$ cat src/rtl/half_add_sub_arb_pkg.sv
// Shared types and default configuration for the half_add_sub shared-core arbiter.
package half_add_sub_arb_pkg;

   localparam int DEF_NUM_REQ        = 4;
   localparam int DEF_OPW            = 1;
   localparam int DEF_TIMEOUT_CYCLES = 64;

   typedef enum logic [1:0] {
      ST_IDLE  = 2'd0,
      ST_ISSUE = 2'd1,
      ST_WAIT  = 2'd2,
      ST_RESP  = 2'd3
   } arb_state_e;

   // Response record at the default operand width.
   typedef struct packed {
      logic [DEF_OPW-1:0] result;
      logic               carry;
      logic               err;
   } arb_resp_t;

endpackage

$ cat src/rtl/half_add_sub_arbiter_rr_arbiter.sv
// Combinational round-robin picker: first set request at or after rr_ptr, wrapping.
module rr_arbiter #(
   parameter  int NUM_REQ = 4,
   localparam int IDXW    = (NUM_REQ > 1) ? $clog2(NUM_REQ) : 1
) (
   input  logic [NUM_REQ-1:0] req,
   input  logic [IDXW-1:0]    rr_ptr,
   output logic [NUM_REQ-1:0] grant,
   output logic [IDXW-1:0]    index
);

   logic            found_s;
   logic [IDXW-1:0] pos_s;

   // Scan requesters starting at rr_ptr and keep the first hit.
   always_comb begin
      grant   = '0;
      index   = '0;
      found_s = 1'b0;
      pos_s   = '0;
      for (int off = 0; off < NUM_REQ; off++) begin
         pos_s = IDXW'((int'(rr_ptr) + off) % NUM_REQ);
         if (!found_s && req[pos_s]) begin
            found_s      = 1'b1;
            grant[pos_s] = 1'b1;
            index        = pos_s;
         end else begin
            found_s = found_s;
         end
      end
   end

endmodule

$ cat src/rtl/half_add_sub_arbiter.sv
// Round-robin sequencer sharing one ap_ctrl_hs half_add_sub core between NUM_REQ requesters.
// Optional watchdog: define HALF_ADD_SUB_ARB_TIMEOUT_EN.
module half_add_sub_arbiter
   import half_add_sub_arb_pkg::*;
#(
   parameter int NUM_REQ        = DEF_NUM_REQ,
   parameter int OPW            = DEF_OPW,
   parameter int TIMEOUT_CYCLES = DEF_TIMEOUT_CYCLES
) (
   input  logic                   clock,
   input  logic                   reset,
   input  logic [NUM_REQ-1:0]     req,
   input  logic [NUM_REQ*OPW-1:0] req_a,
   input  logic [NUM_REQ*OPW-1:0] req_b,
   input  logic [NUM_REQ-1:0]     req_sub,
   output logic [NUM_REQ-1:0]     gnt,
   output logic [NUM_REQ-1:0]     resp_valid,
   output logic [OPW-1:0]         resp_result,
   output logic                   resp_carry,
   output logic                   resp_err,
   output logic                   core_ap_start,
   input  logic                   core_ap_ready,
   input  logic                   core_ap_done,
   output logic [OPW-1:0]         core_a,
   output logic [OPW-1:0]         core_b,
   output logic                   core_sub,
   input  logic [OPW-1:0]         core_result,
   input  logic                   core_carry,
   output logic                   busy
);

   localparam int IDXW = (NUM_REQ > 1) ? $clog2(NUM_REQ) : 1;

   if (NUM_REQ < 2 || NUM_REQ > 16 || OPW < 1 || TIMEOUT_CYCLES < 2) begin : g_bad_params
      $error("half_add_sub_arbiter: illegal parameter set");
   end

   arb_state_e         state_r, state_next_s;
   logic [IDXW-1:0]    rr_ptr_r, idx_r, arb_idx_s;
   logic [NUM_REQ-1:0] arb_grant_s, gnt_r, resp_valid_r;
   logic [OPW-1:0]     sel_a_s, sel_b_s, core_a_r, core_b_r, resp_result_r;
   logic               sel_sub_s, core_sub_r, core_ap_start_r, busy_r;
   logic               resp_carry_r, resp_err_r;
   logic               arb_valid_s, capture_s, timeout_s, tmo_hit_s;

   rr_arbiter #(.NUM_REQ(NUM_REQ)) u_rr_arbiter (
      .req    (req),
      .rr_ptr (rr_ptr_r),
      .grant  (arb_grant_s),
      .index  (arb_idx_s)
   );

   assign arb_valid_s = |req;

   // Operand mux for the requester chosen by the arbiter.
   always_comb begin
      sel_a_s   = '0;
      sel_b_s   = '0;
      sel_sub_s = 1'b0;
      for (int i = 0; i < NUM_REQ; i++) begin
         if (arb_idx_s == IDXW'(i)) begin
            sel_a_s   = req_a[i*OPW +: OPW];
            sel_b_s   = req_b[i*OPW +: OPW];
            sel_sub_s = req_sub[i];
         end else begin
            sel_sub_s = sel_sub_s;
         end
      end
   end

`ifdef HALF_ADD_SUB_ARB_TIMEOUT_EN
   localparam int TOW = $clog2(TIMEOUT_CYCLES + 1);
   logic [TOW-1:0] tmo_cnt_r;

   // Counts cycles spent waiting on the core; restarts for each transaction.
   always_ff @(posedge clock or negedge reset) begin
      if (!reset) begin
         tmo_cnt_r <= '0;
      end else if (state_r == ST_ISSUE || state_r == ST_WAIT) begin
         tmo_cnt_r <= tmo_cnt_r + TOW'(1);
      end else begin
         tmo_cnt_r <= '0;
      end
   end

   assign tmo_hit_s = (tmo_cnt_r == TOW'(TIMEOUT_CYCLES - 1));
`else
   assign tmo_hit_s = 1'b0;
`endif

   // Next-state logic; a core exit condition always beats the watchdog.
   always_comb begin
      state_next_s = state_r;
      capture_s    = 1'b0;
      timeout_s    = 1'b0;
      case (state_r)
         ST_IDLE: begin
            if (arb_valid_s) begin
               state_next_s = ST_ISSUE;
            end else begin
               state_next_s = ST_IDLE;
            end
         end
         ST_ISSUE: begin
            if (core_ap_ready && core_ap_done) begin
               state_next_s = ST_RESP;
               capture_s    = 1'b1;
            end else if (core_ap_ready) begin
               state_next_s = ST_WAIT;
            end else if (tmo_hit_s) begin
               state_next_s = ST_RESP;
               timeout_s    = 1'b1;
            end else begin
               state_next_s = ST_ISSUE;
            end
         end
         ST_WAIT: begin
            if (core_ap_done) begin
               state_next_s = ST_RESP;
               capture_s    = 1'b1;
            end else if (tmo_hit_s) begin
               state_next_s = ST_RESP;
               timeout_s    = 1'b1;
            end else begin
               state_next_s = ST_WAIT;
            end
         end
         ST_RESP: state_next_s = ST_IDLE;
         default: state_next_s = ST_IDLE;
      endcase
   end

   // State register and outputs derived from the upcoming state.
   always_ff @(posedge clock or negedge reset) begin
      if (!reset) begin
         state_r         <= ST_IDLE;
         core_ap_start_r <= 1'b0;
         busy_r          <= 1'b0;
         resp_valid_r    <= '0;
      end else begin
         state_r         <= state_next_s;
         core_ap_start_r <= (state_next_s == ST_ISSUE);
         busy_r          <= (state_next_s != ST_IDLE);
         resp_valid_r    <= (state_next_s == ST_RESP) ? gnt_r : '0;
      end
   end

   // Grant, latched operands and round-robin pointer.
   always_ff @(posedge clock or negedge reset) begin
      if (!reset) begin
         gnt_r      <= '0;
         idx_r      <= '0;
         rr_ptr_r   <= '0;
         core_a_r   <= '0;
         core_b_r   <= '0;
         core_sub_r <= 1'b0;
      end else if (state_r == ST_IDLE && arb_valid_s) begin
         gnt_r      <= arb_grant_s;
         idx_r      <= arb_idx_s;
         core_a_r   <= sel_a_s;
         core_b_r   <= sel_b_s;
         core_sub_r <= sel_sub_s;
      end else if (state_r == ST_RESP) begin
         gnt_r <= '0;
         if (idx_r == IDXW'(NUM_REQ - 1)) begin
            rr_ptr_r <= '0;
         end else begin
            rr_ptr_r <= idx_r + IDXW'(1);
         end
      end else begin
         gnt_r <= gnt_r;
      end
   end

   // Response payload: held between responses, zeroed with err on a timeout.
   always_ff @(posedge clock or negedge reset) begin
      if (!reset) begin
         resp_result_r <= '0;
         resp_carry_r  <= 1'b0;
         resp_err_r    <= 1'b0;
      end else if (capture_s) begin
         resp_result_r <= core_result;
         resp_carry_r  <= core_carry;
         resp_err_r    <= 1'b0;
      end else if (timeout_s) begin
         resp_result_r <= '0;
         resp_carry_r  <= 1'b0;
         resp_err_r    <= 1'b1;
      end else begin
         resp_err_r <= resp_err_r;
      end
   end

   assign gnt           = gnt_r;
   assign resp_valid    = resp_valid_r;
   assign resp_result   = resp_result_r;
   assign resp_carry    = resp_carry_r;
   assign resp_err      = resp_err_r;
   assign core_ap_start = core_ap_start_r;
   assign core_a        = core_a_r;
   assign core_b        = core_b_r;
   assign core_sub      = core_sub_r;
   assign busy          = busy_r;

endmodule
$ cat config.mk
export PLATFORM = asap7
export DESIGN_NAME = half_add_sub_arbiter
export DESIGN_NICKNAME = d
export VERILOG_FILES = /design/src/rtl/half_add_sub_arb_pkg.sv /design/src/rtl/half_add_sub_arbiter_rr_arbiter.sv /design/src/rtl/half_add_sub_arbiter.sv
export SDC_FILE = /design/constraint.sdc
export NUM_CORES = 1
export LEC_CHECK = 0
export CORE_ASPECT_RATIO = 1.4
export CORE_UTILIZATION = 35
export CORNER = TC
export CTS_CLUSTER_DIAMETER = 5
export DETAILED_ROUTE_END_ITERATION = 7
export DONT_BUFFER_PORTS = 1
export GPL_TIMING_DRIVEN = 0
export PLACE_DENSITY = 0.57
export SLEW_MARGIN = 20
export SYNTH_ARGS = -nofsm -noshare
export SYNTH_HDL_FRONTEND = slang
export SYNTH_HIERARCHICAL = 1
export SYNTH_MINIMUM_KEEP_SIZE = 0
export SYNTH_SLANG_ARGS = --single-unit
$ cat constraint.sdc
# times in ps, capacitances in fF
create_clock -name clock -period 270 [get_ports clock]
set_input_delay 13.5 -clock clock [delete_from_list [all_inputs] [get_ports clock]]
set_output_delay 13.5 -clock clock [all_outputs]
set_load 0.5 [all_outputs]
; ---- Yosys cells after proc, flatten, opt, wreduce, memory -nomap -nowiden
; Index checks and enable logic that the tools add are counted.
[op_classes]
n_addsub = 4
n_mul = 0
div_mod_pow = 0
order_cmp = 8
n_eq_ne = 9
n_shift = 0
mux = 54
n_bitwise = 4
n_reduce_logical = 18
[ops]
columns = operator, n
row1 = 2-to-1 mux 1 bit, 30
row2 = 2-to-1 mux 4 bit, 7
row3 = 2-to-1 mux 2 bit, 7
row4 = "== test 2 bit, second input constant", 6
row5 = "< comparator 2 x 3 -> 1 bit, second input constant", 4
row6 = OR 4 bit, 3
row7 = logical AND 1 bit, 9
row8 = binary-select mux 1 bit (select 2 bit), 4
row9 = demux 1 bit (select 2 bit), 4
row10 = "greater-or-equal comparator 2 x 1 -> 1 bit, second input constant", 4
row11 = case mux 2 bit (4 select lines), 1
row12 = "== test 2 x 1 -> 1 bit, second input constant", 3
row13 = "adder 2 x 1 -> 2 bit, second input constant", 2
row14 = "adder 2 bit, second input constant", 2
row15 = logical NOT 2 bit, 2
row16 = nonzero test 2 bit, 2
row17 = OR reduction 4 bit, 1
row18 = logical NOT 1 bit, 3
row19 = case mux 1 bit (2 select lines), 1
row20 = AND reduction 2 bit, 1
row21 = NOT 1 bit, 1
[totals]
reg_bits = 22
latch_bits = 0
ram_bits = 0
rom_bits = 0
wordCells = 110
n_memories = 0

; ---- Depth between registers and ports, before layout
; Gate-level depths: netlist of run 1.
[depth]
word_depth = 17
mapped_depth = 9

; ---- By module
; Netlist of run 1, hierarchy kept.
[by_module_without_submodules]
columns = mod, n_inst, cells_per_inst, area_each_um2, seq_area_each_um2
row1 = half_add_sub_arbiter, 1, 102, 14.886, 7.961
row2 = rr_arbiter, 1, 32, 3.455, 0.000

; ---- Worst setup path before layout of run 1
; No wires, ideal clock.
[synth_timing]
path_type = flip-flop to flip-flop
from = reg rr_ptr_r[1]
to = reg core_b_r, in the netlist core_b
arrival_time_ps = 263.7
t_required_ps = 251.0
setup_slack_ps = -12.7
path_stages_with_launch = 10
n_path_buf = 1
synth_period_minus_slack_ps = 282.7
path_cell_list = DFFASRHQNx1 -> INVx1 -> BUFx12f -> AO21x1 -> AO21x1 -> AOI22x1 -> INVx1 -> NAND2x1 -> OA222x2 -> AO21x1
[synth_via]
elab_chain_len = 17
elab_cells_between_ends = 32
cone_classes = 3 x add/sub / 3 x eq/ne / 19 x mux / 7 x reduce/logical
[synth_rtl]
columns = item, line_no
row1 = start: declaration, half_add_sub_arbiter.sv:39  ; logic [IDXW-1:0] rr_ptr_r, idx_r, arb_idx_s;
row2 = start signal: assignment, half_add_sub_arbiter.sv:168  ; rr_ptr_r <= idx_r + IDXW'(1);
row3 = branches (longest 11 deep; another with adder 2 x 1 -> 2 bit), --
row4 = 2-to-1 mux 2 bit *, half_add_sub_arbiter_rr_arbiter.sv:23  ; if (!found_s && req[pos_s]) begin
row5 = net arb_idx_s[1], half_add_sub_arbiter.sv:39
row6 = logical NOT 2 bit, half_add_sub_arbiter.sv:61  ; if (arb_idx_s == IDXW'(i)) begin
row7 = 2-to-1 mux 1 bit (3 in a row), half_add_sub_arbiter.sv:61
row8 = 2-to-1 mux 1 bit *, half_add_sub_arbiter.sv:61
row9 = end signal: assignment, half_add_sub_arbiter.sv:161  ; core_b_r <= sel_b_s;
row10 = end: declaration, half_add_sub_arbiter.sv:41  ; logic [OPW-1:0] sel_a_s, sel_b_s, core_a_r, core_b_r, resp_result_r;
; Mark *: on every way through the listed nets, which the timed path passes. The select of a mux whose other input is x is not followed.
; A chain may end at the register's enable or synchronous reset.

; ---- Worst setup path in the final report of run 1
[layout_timing]
from = reg rr_ptr_r[1]
to = reg core_sub_r, in the netlist core_sub
[layout_via]
elab_chain_len = 17
elab_cells_between_ends = 32
cone_classes = 3 x add/sub / 3 x eq/ne / 19 x mux / 7 x reduce/logical
[layout_rtl]
columns = item, line_no
row1 = branches (longest 11 deep; another with adder 2 x 1 -> 2 bit), --
row2 = 2-to-1 mux 2 bit *, half_add_sub_arbiter_rr_arbiter.sv:23
row3 = net arb_idx_s[1], half_add_sub_arbiter.sv:39
row4 = logical NOT 2 bit, half_add_sub_arbiter.sv:61
row5 = 2-to-1 mux 1 bit (3 in a row), half_add_sub_arbiter.sv:61
row6 = 2-to-1 mux 1 bit *, half_add_sub_arbiter.sv:61
row7 = end signal: assignment, half_add_sub_arbiter.sv:162  ; core_sub_r <= sel_sub_s;
row8 = end: declaration, half_add_sub_arbiter.sv:42  ; logic sel_sub_s, core_sub_r, core_ap_start_r, busy_r;
; Marked as above.

==> impl_metrics.ini, run 1 <==
[run_status]
outcome = finished with violations
violations = negative setup slack

[timing]
fin_crit_ps = 284
hold_ws_ps = 4.18
maxSlewViolCount = 0
worst_pin_slew_ps = 88.9
slew_headroom_pct = 72.2
rsz0062_at_grt = yes
period_share_pct = 105
final-setup-viol-count = 3
fin_skew_ps = 3.89
final_hold_viol_count = 0
fmax_mhz = 3520
finalWorstSetupSlack_ps = -13.8

[worst_hold_path]
hp-class = input pin to flip-flop
holdCritStartpoint = req[2]

[worst_setup_path]
cp-end-kind = flip-flop
cp-start-kind = flip-flop
crit_fanout = 7
cp-startpoint = rr_ptr_r[1]
crit_end = core_sub
worstSetupPathType = flip-flop to flip-flop
r2r_cells = 8
r2r-end = core_sub
worstPathRequired_ps = 301
worstPathArrival_ps = 314
regToRegSetupSlack_ps = -14
r2r-start = rr_ptr_r[1]

[power]
leakagePower_nw = 14.3
p_per_area_mw_per_mm2 = 20600
p_total_mw = 0.472
worst_ir_drop_vdd_mv = 2.93

[logic_synthesis]
synth.avg_cell_area_um2 = 0.137
yosysSeqAreaShare_pct = 43.4
yosys-top-cells-area = DFFASRHQNx1 (43%), AO21x1 (10%), INVx1 (5.5%)
ys_types = 32
postSynthCellCount = 134
yosys.area.top_type_share_pct = 43.4
yosys.area.top_type = DFFASRHQNx1
netlist_area_um2 = 18.3
yosysWarnings = 33
ys_ff_latch = 21

[drt]
wire_per_inst_um = 1.46
antenna_left = 0
viasPerCell = 5.40
initialDrtViolationCount = 34
drt-total-wl_um = 355
drtPass1Iterations = 2
remaining_drc_errors = 0
vias = 1311

[cells_and_area]
nNetsFinal = 204
multiInputGateArea_um2 = 8.25
stdcell_area_um2 = 22.9
seqCellArea_um2 = 7.96
drive_above_1_share_pct = 37.0
n_antenna_cell = 0
fillers = 271
area_growth_pct = 25.0

[clocking]
cts-buffers-inserted = 3
insertion_delay_ps = 46
clk_path_buf_depth = 2
cts_tree = built
cts_sinks = 21
h-tree-depth = 1
root_buffer = BUFx2
clkSlewWorstSetupHoldPaths_ps = 34

[flow_run]
maxCapViolations = 0

[floorplanning]
die_h_um = 10.6
ios = 38
start_util_pct = 36.2
fp.coreArea_um2 = 50.6
rows = 31
die_w_um = 8.12
die-area_um2 = 85.8

[global_route]
grt.total_usage_pct = 5.33
grt_pass1_vias = 1326
grt_pass1_wl_um = 584
grt.overflow.total = 0
grt_max_degree = 22

[placed_design]
place_area_um2 = 21.1
dpl.hpwl_um = 270
place.gp.congestion = 0.493
port-buffer-count = 0
-- cells in the mapped netlist, drive strengths merged --
master,count
OAI22,1
NOR2,7
AOI21,1
AOI22,1
DFFASRHQN,21
AND2,9
OA222,3
NAND2,8
INV,24
NAND3,1
OR4,1
BUF,7
OAI21,2
OR3,2
AND3,7
OA21,5
XOR2,1
TIELO,1
AO22,1
OR2,2
TIEHI,1
OA211,4
OA22,1
AO221,1
AO21,22
-- cell usage in the layout, fill, tap and decap left out, drive strengths merged, types with 3 or more instances in the layout --
master	netlist	final
AO21	22	22
OA211	4	4
OA222	3	3
NAND2	8	8
NOR2	7	7
DFFASRHQN	21	21
INV	24	24
TIEHI	1	21
AND2	9	9
BUF	7	34
OA21	5	5
AND3	7	7
-- through the flow --
step	std cells	TNS, ps	setup slack [ps]	utilization [%]
floorplan	154	-14.8	-5.46	-
global placement	216	-60.2	-20.6	41.6
detailed placement	216	-60.7	-20.3	41.6
CTS	243	-58.2	-20.4	45.6
global route	243	-71.0	-24.6	45.3
finish	243	-40.0	-13.8	45.3
-- registers in the layout, summed over array words and instances (netlist names), 2 cells and up --
signal	count
gnt	4
resp_valid	4
rr_ptr_r	2
state_r	2
idx_r	2
-- report_power, final --
group / switching (mW) / total [mW] / internal, mW / leakage [nW]
Combinational: 0.129 / 0.269 / 0.140 / 10.5
Clock: 0.0266 / 0.0417 / 0.0152 / 0.273
Sequential: 0.0237 / 0.162 / 0.138 / 3.48
Total: 0.179 / 0.472 / 0.293 / 14.3
-- worst max-delay path, cell delays in order, from the launching register on --
cell and delay [ps]:
DFFASRHQNx1 77, INVx3 26, AO21x1 25, AO21x1 21, AOI22x1 19, BUFx3 26, NAND2x1 15, OA222x2 38
AO21x1 18
-- routing by layer --
metal	wire [um]	GRT usage, %
M6	0	0
M3	176	11.6
M7	0	0
M2	121	9.71
M5	28	3.07
M4	29	1.63
-- cell families (layout without fill, tap and decap cells) --
logic type | after synthesis | after routing | share of synthesized area, %
xor+xnor | 1 | 1 | 0.874
flops | 21 | 21 | 43.4
simple gates | 37 | 37 | 19.6
compound gates | 42 | 42 | 24.6
other cells | 2 | 22 | 0.477
buf+inv | 31 | 58 | 11.1
-- layout make-up --
class                           count  share of cell area (%)
Inverter                           24                    5.09
Buffer                              6                    2.92
Tap cell                           62                    7.88
Timing Repair Buffer               24                    7.95
Multi-Input combinational cell     80                    36.0
Tie cell                           22                    4.20
Sequential cell                    21                    34.7
Clock buffer                        4                    1.27
-- worst min path at each step --
stage,end,slack [ps],depth (start not counted)
2_1_floorplan,busy,-8,0
3_3_place_gp,core_ap_start,-7,0
3_5_place_dp,busy,-7,0
4_1_cts,gnt[1],3,3
5_1_grt,gnt[1],2,3
6_report,gnt[1],4,3
-- timing repair --
action | 4_1_cts | 5_1_grt
gates resized for setup | 1 | 1
hold buffers | 19 | 0
endpoints found under the setup margin | 3 | 3
pin swaps | 5 | 3
endpoints found under the hold margin | 35 | 0
setup buffers | 4 | 1
(Power assumes the default switching activity.)
==> inputs of run 2 (changes only) <==
- ABC_AREA: unset -> 1
- SKIP_CTS_REPAIR_TIMING: unset -> 1
==> run 2 against run 1 <==
  * Critical path type unchanged
  * Count of clock-buffer cells in the layout is the same
  * Via count rose by 29%
  * Largest cell class unchanged
  * Critical endpoint is now core_b
  * Total power up 91%
  * The run ends with negative hold slack, negative setup slack unresolved
  * Largest power group unchanged
==> impl_metrics.ini, run 2 <==
[floorplanning]
die_w_um = 9.06
rows = 36
die_h_um = 11.9
start_util_pct = 35.8
ios = 38
fp.coreArea_um2 = 68.2
die-area_um2 = 108

[worst_setup_path]
cp-start-kind = flip-flop
worstSetupPathType = flip-flop to flip-flop
crit_fanout = 7
worstPathArrival_ps = 380
worstPathRequired_ps = 300
cp-end-kind = flip-flop

[worst_hold_path]
hp-class = input pin to flip-flop

[logic_synthesis]
yosys.area.top_type = DFFASRHQNx1
yosys.area.top_type_share_pct = 32.6
synth.avg_cell_area_um2 = 0.127
yosysWarnings = 33
yosys-top-cells-area = DFFASRHQNx1 (33%), OAI21x1 (13%), NAND2x1 (10%)
async_reset_ff_share_pct = 100
ys_top_cells_by_count = INVx1 (34), NAND2x1 (28), OAI21x1 (27), NOR2x1 (26), DFFASRHQNx1 (21)
synth_flop_cell = DFFASRHQNx1
ys_types = 24
yosysSeqAreaShare_pct = 32.6
yosysMostFrequentCell = INVx1
netlist_area_um2 = 24.4
postSynthCellCount = 193
ys_ff_latch = 21

[drt]
drtPass1Iterations = 3
antenna_left = 0
vias = 1687
viasPerCell = 4.96
wire_per_inst_um = 1.27
drt-total-wl_um = 431
initialDrtViolationCount = 18
remaining_drc_errors = 0

[clocking]
clk_path_buf_depth = 2
h-tree-depth = 1
cts_sinks = 21
root_buffer = BUFx2
cts_tree = built
clkSlewWorstSetupHoldPaths_ps = 34
insertion_delay_ps = 47
cts-buffers-inserted = 3

[timing]
slew_headroom_pct = 72.0
final-setup-viol-count = 9
fin_skew_ps = 5.01
fmax_mhz = 2850
fin_crit_ps = 351
period_share_pct = 130
worst_pin_slew_ps = 89.7
rsz0062_at_grt = yes
maxSlewViolCount = 0
final_hold_viol_count = 1
hold_ws_ps = -0.0174
finalWorstSetupSlack_ps = -80.7

[cells_and_area]
nNetsFinal = 291
drive_above_1_share_pct = 31.7
mostFrequentLayoutCell = BUFx2
postLayoutCoreUtil_pct = 47.1
layout_common_cells = BUFx2 (42), INVx1 (31), OAI21x1 (27)
n_antenna_cell = 0
area_growth_pct = 31.7
fillers = 371

[power]
swShare_pct = 49.5
p_per_area_mw_per_mm2 = 28000
p_comb_share_pct = 77.5
clkPwrFrac_pct = 4.6
p_int_mw = 0.455
p_sw_mw = 0.446
leakagePower_nw = 20.9
worst_ir_drop_vdd_mv = 5.83
seqPwrFrac_pct = 17.9

[global_route]
grt_use_m3_pct = 10.6
use_m4_pct = 1.30
grt.overflow.total = 0
grt_pass1_vias = 1575
grt_pass1_wl_um = 685
grt.total_usage_pct = 4.90
grt_busiest_layer = M3
grt_max_degree = 22
globalRoutem2Util_pct = 9.86

[placed_design]
port-buffer-count = 0
dpl.hpwl_um = 340
place.gp.congestion = 0.552

[run_status]
outcome = finished with violations
violations = negative hold slack, negative setup slack

[flow_run]
maxCapViolations = 0
==> run 2: cell count changes after synthesis, sizes merged, moves of 3 or more <==
cell / change
NOR2: +21
AND3: -5
AND2: -3
AOI21: +8
INV: +10
NAND3: +10
OAI21: +25
OA21: -5
AO21: -15
OA211: -4
XNOR2: +3
OA222: -3
NAND2: +21
==> run 2: path summary, 6_finish.rpt <==
kind	from	endpoint	slack [ps]	depth (start not counted)
max	rr_ptr_r[0]	core_b	-81	13
min	req[3]	core_sub	-0.02	4
max reg2reg	rr_ptr_r[0]	core_b	-81	13
min reg2reg	gnt[2]	gnt[2]	60	1
max in group asynchronous	reset	gnt[1]	239	3
min in group asynchronous	reset	idx_r[1]	3	3
==> run 2: critical path: stages, from the launching register on <==
cell and delay (ps):
DFFASRHQNx1 66, INVx2 17, BUFx6f 22, OR2x4 28, NAND2x2 12, OAI21x1 34, NOR3x1 31, AOI21x1 18
NAND2x1 13, BUFx6f 22, OR2x6 28, OAI21x1 14, NOR2x1 13, OAI21x1 13
==> run 2: area by class of cell <==
type / instances / area, um2 / area share, %
multi-input combinational: 130 / 14.4 / 44.7
sequential: 21 / 7.96 / 24.8
timing repair buffer: 51 / 4.04 / 12.6
tap: 72 / 2.10 / 6.53
inverter: 34 / 1.53 / 4.76
tie: 22 / 0.962 / 2.99
buffer: 6 / 0.919 / 2.86
clock buffer: 4 / 0.292 / 0.907
==> run 2: cell families after synthesis <==
group,after synthesis,synth area share [%]
AOI/OAI and AO/OA,45,21.0
xor gates and xnor gates,5,3.28
buffers and inverters,40,9.55
DFF,21,32.6
other,2,0.358
and+or+nand+nor,80,33.2
==> run 2: metal layers <==
| layer | wire [um] | up-vias |
|---|---|---|
| M7 | 0 | - |
| M2 | 151 | 885 |
| M4 | 29 | 22 |
| M5 | 24 | 0 |
| M1 | - | 725 |
| M6 | 0 | 0 |
| M3 | 225 | 55 |
==> run 2: stage by stage <==
stage	setup TNS, ps	instances	instance area, um2	setup WS (ps)	power, mW
final	-425	340	32.2	-80.7	0.900
after global routing	-558	340	32.2	-97.9	0.948
after CTS	-613	289	28.0	-111	0.809
after detailed placement	-602	285	27.7	-109	0.769
after global placement	-592	285	27.7	-106	0.763
after floorplan	-418	213	25.6	-82.5	0.719
==> run 2: power groups by stage <==
stage                     registers (mW)  logic [mW]  clock network (mW)
after global placement             0.164       0.599                   0
final                              0.161       0.697              0.0414
after floorplan                    0.161       0.558                   0
after detailed placement           0.164       0.604                   0
after global routing               0.164       0.739              0.0449
after CTS                          0.161       0.605              0.0427
==> inputs of run 3 (changes only) <==
- REMOVE_ABC_BUFFERS: unset -> 1
==> run 3 against run 2 <==
  * The flow finishes with violations (negative setup slack)
  * Sequential share of layout area is essentially flat
  * Largest power group unchanged
  * Worst hold slack improved by 1.0 ps
  * Sequential cell count is the same
  * Total power fell by 2.1%
  * Design area about the same
  * Critical endpoint unchanged
  * Critical path type unchanged
  * Die area unchanged
  * Wire length stayed put
  * Via count rose by 1.0%
  * Sequential power hardly changed
  * Critical path depth decreased by 1
==> impl_metrics.ini, run 3 (synthesis results as in run 2) <==
[run_status]
outcome = finished with violations
violations = negative setup slack

[global_route]
grt_pass1_vias = 1501
grt_pass1_wl_um = 633
grt_max_degree = 22
grt.total_usage_pct = 4.54
grt.overflow.total = 0

[timing]
final-setup-viol-count = 9
worst_pin_slew_ps = 139
final_hold_viol_count = 0
rsz0062_at_grt = yes
fin_crit_ps = 353
maxSlewViolCount = 0
slew_headroom_pct = 56.7
period_share_pct = 131
fin_skew_ps = 4.02
finalWorstSetupSlack_ps = -83.2
hold_ws_ps = 1.01
fmax_mhz = 2830

[floorplanning]
die_h_um = 11.9
die_w_um = 9.06
fp.coreArea_um2 = 68.2
ios = 38
die-area_um2 = 108
start_util_pct = 35.8
rows = 36

[cells_and_area]
layout_common_cells = BUFx2 (40), INVx1 (32), OAI21x1 (27)
drive_above_1_share_pct = 32.2
mostFrequentLayoutCell = BUFx2
nNetsFinal = 293
area_growth_pct = 31.6
n_antenna_cell = 0

[clocking]
h-tree-depth = 1
cts_sinks = 21
insertion_delay_ps = 46
clkSlewWorstSetupHoldPaths_ps = 36
cts-buffers-inserted = 3
clk_path_buf_depth = 2
cts_tree = built
root_buffer = BUFx2

[drt]
antenna_left = 0
drt-total-wl_um = 431
wl_m2_um = 140
wire_per_inst_um = 1.26
dr_wl_m4_um = 25
drtPass1Iterations = 3
vias = 1704
m3_length_um = 238
remaining_drc_errors = 0
initialDrtViolationCount = 7
viasPerCell = 4.98

[worst_setup_path]
crit_fanout = 7
cp_cell_sequence = INVx4 > OR2x6 > NAND2x2 > OAI21x1 > BUFx3 > NOR2x2 > NOR2x1 > AOI21x1 > OR2x2 > OAI21x1 > NOR2x1 > OAI21x1
worstPathRequired_ps = 298
cp_num_buf_inv = 2
slowest_stage = DFFASRHQNx1
worstSetupPathType = flip-flop to flip-flop
cp-start-kind = flip-flop
path_delay_family = simple AND/OR/NAND/NOR gates
slowest_delay_ps = 83
worstPathArrival_ps = 381
cp_common_cell = OAI21x1
cp-end-kind = flip-flop

[power]
p_per_area_mw_per_mm2 = 27400
leakagePower_nw = 20.8
p_total_mw = 0.881
worst_ir_drop_vdd_mv = 5.27

[placed_design]
dpl.hpwl_um = 331
port-buffer-count = 0
place.gp.congestion = 0.530

[flow_run]
maxCapViolations = 0

[worst_hold_path]
hp-class = input pin to flip-flop
[run 3: cell types whose count changed in the layout (fill, tap and decap cells not counted), moves of 2 or more]
cell / before / now
OR2x4: 2 / 0
BUFx3: 11 / 19
BUFx2: 42 / 40
BUFx6f: 5 / 2
BUFx4f: 2 / 0
[run 3: area by class of cell]
cell class,instances,area (um2)
fill,367,36.1
multi-input combinational,130,14.4
sequential,21,7.96
timing repair buffer,58,4.65
tap,72,2.10
inverter,34,1.55
tie,22,0.962
clock buffer,4,0.423
timing repair inverter,1,0.0583
[run 3: final timing paths]
| kind | startpoint | end | slack (ps) | cells past startpoint |
|---|---|---|---|---|
| hold reg to reg | gnt[2] | gnt[2] | 60 | 1 |
| min in group asynchronous | reset | rr_ptr_r[0] | 4 | 3 |
| max in group asynchronous | reset | core_ap_start | 239 | 3 |
| setup / recovery | rr_ptr_r[0] | core_b | -83 | 12 |
| hold / removal | req_a[2] | core_a | 1 | 5 |
| setup reg to reg | rr_ptr_r[0] | core_b | -83 | 12 |
[run 3: routing by layer]
metal | global-route usage [%] | vias to the layer above | part of all wire (%)
M1 | - | 729 | -
M3 | 10.8 | 53 | 55
M4 | 1.18 | 21 | 5.8
M5 | 1.64 | 0 | 6.3
M6 | 0 | 0 | 0
M7 | 0 | - | 0
M2 | 8.18 | 901 | 32
[run 3: metrics by stage]
stage | setup TNS [ps] | instances | utilization [%] | setup slack, ps | instance area (um2)
after floorplan | -925 | 207 | - | -151 | 24.5
after global placement | -1240 | 279 | 38.9 | -194 | 26.6
after detailed placement | -1235 | 279 | 38.9 | -195 | 26.6
after CTS | -1273 | 283 | 39.5 | -199 | 27.0
after global routing | -557 | 342 | 47.1 | -94.2 | 32.1
final | -466 | 342 | 47.1 | -83.2 | 32.1
[run 3: report_power, final]
part           internal (mW)  switching, mW
clock network         0.0270         0.0273
logic                  0.277          0.386
registers              0.135         0.0288
[run 3: worst min-delay path: cells and delay by family]
kind                   cells  cell delay [ps]
AOI/OAI and AO/OA          2               17
buffers and inverters      1               15
and+or+nand+nor            2               21
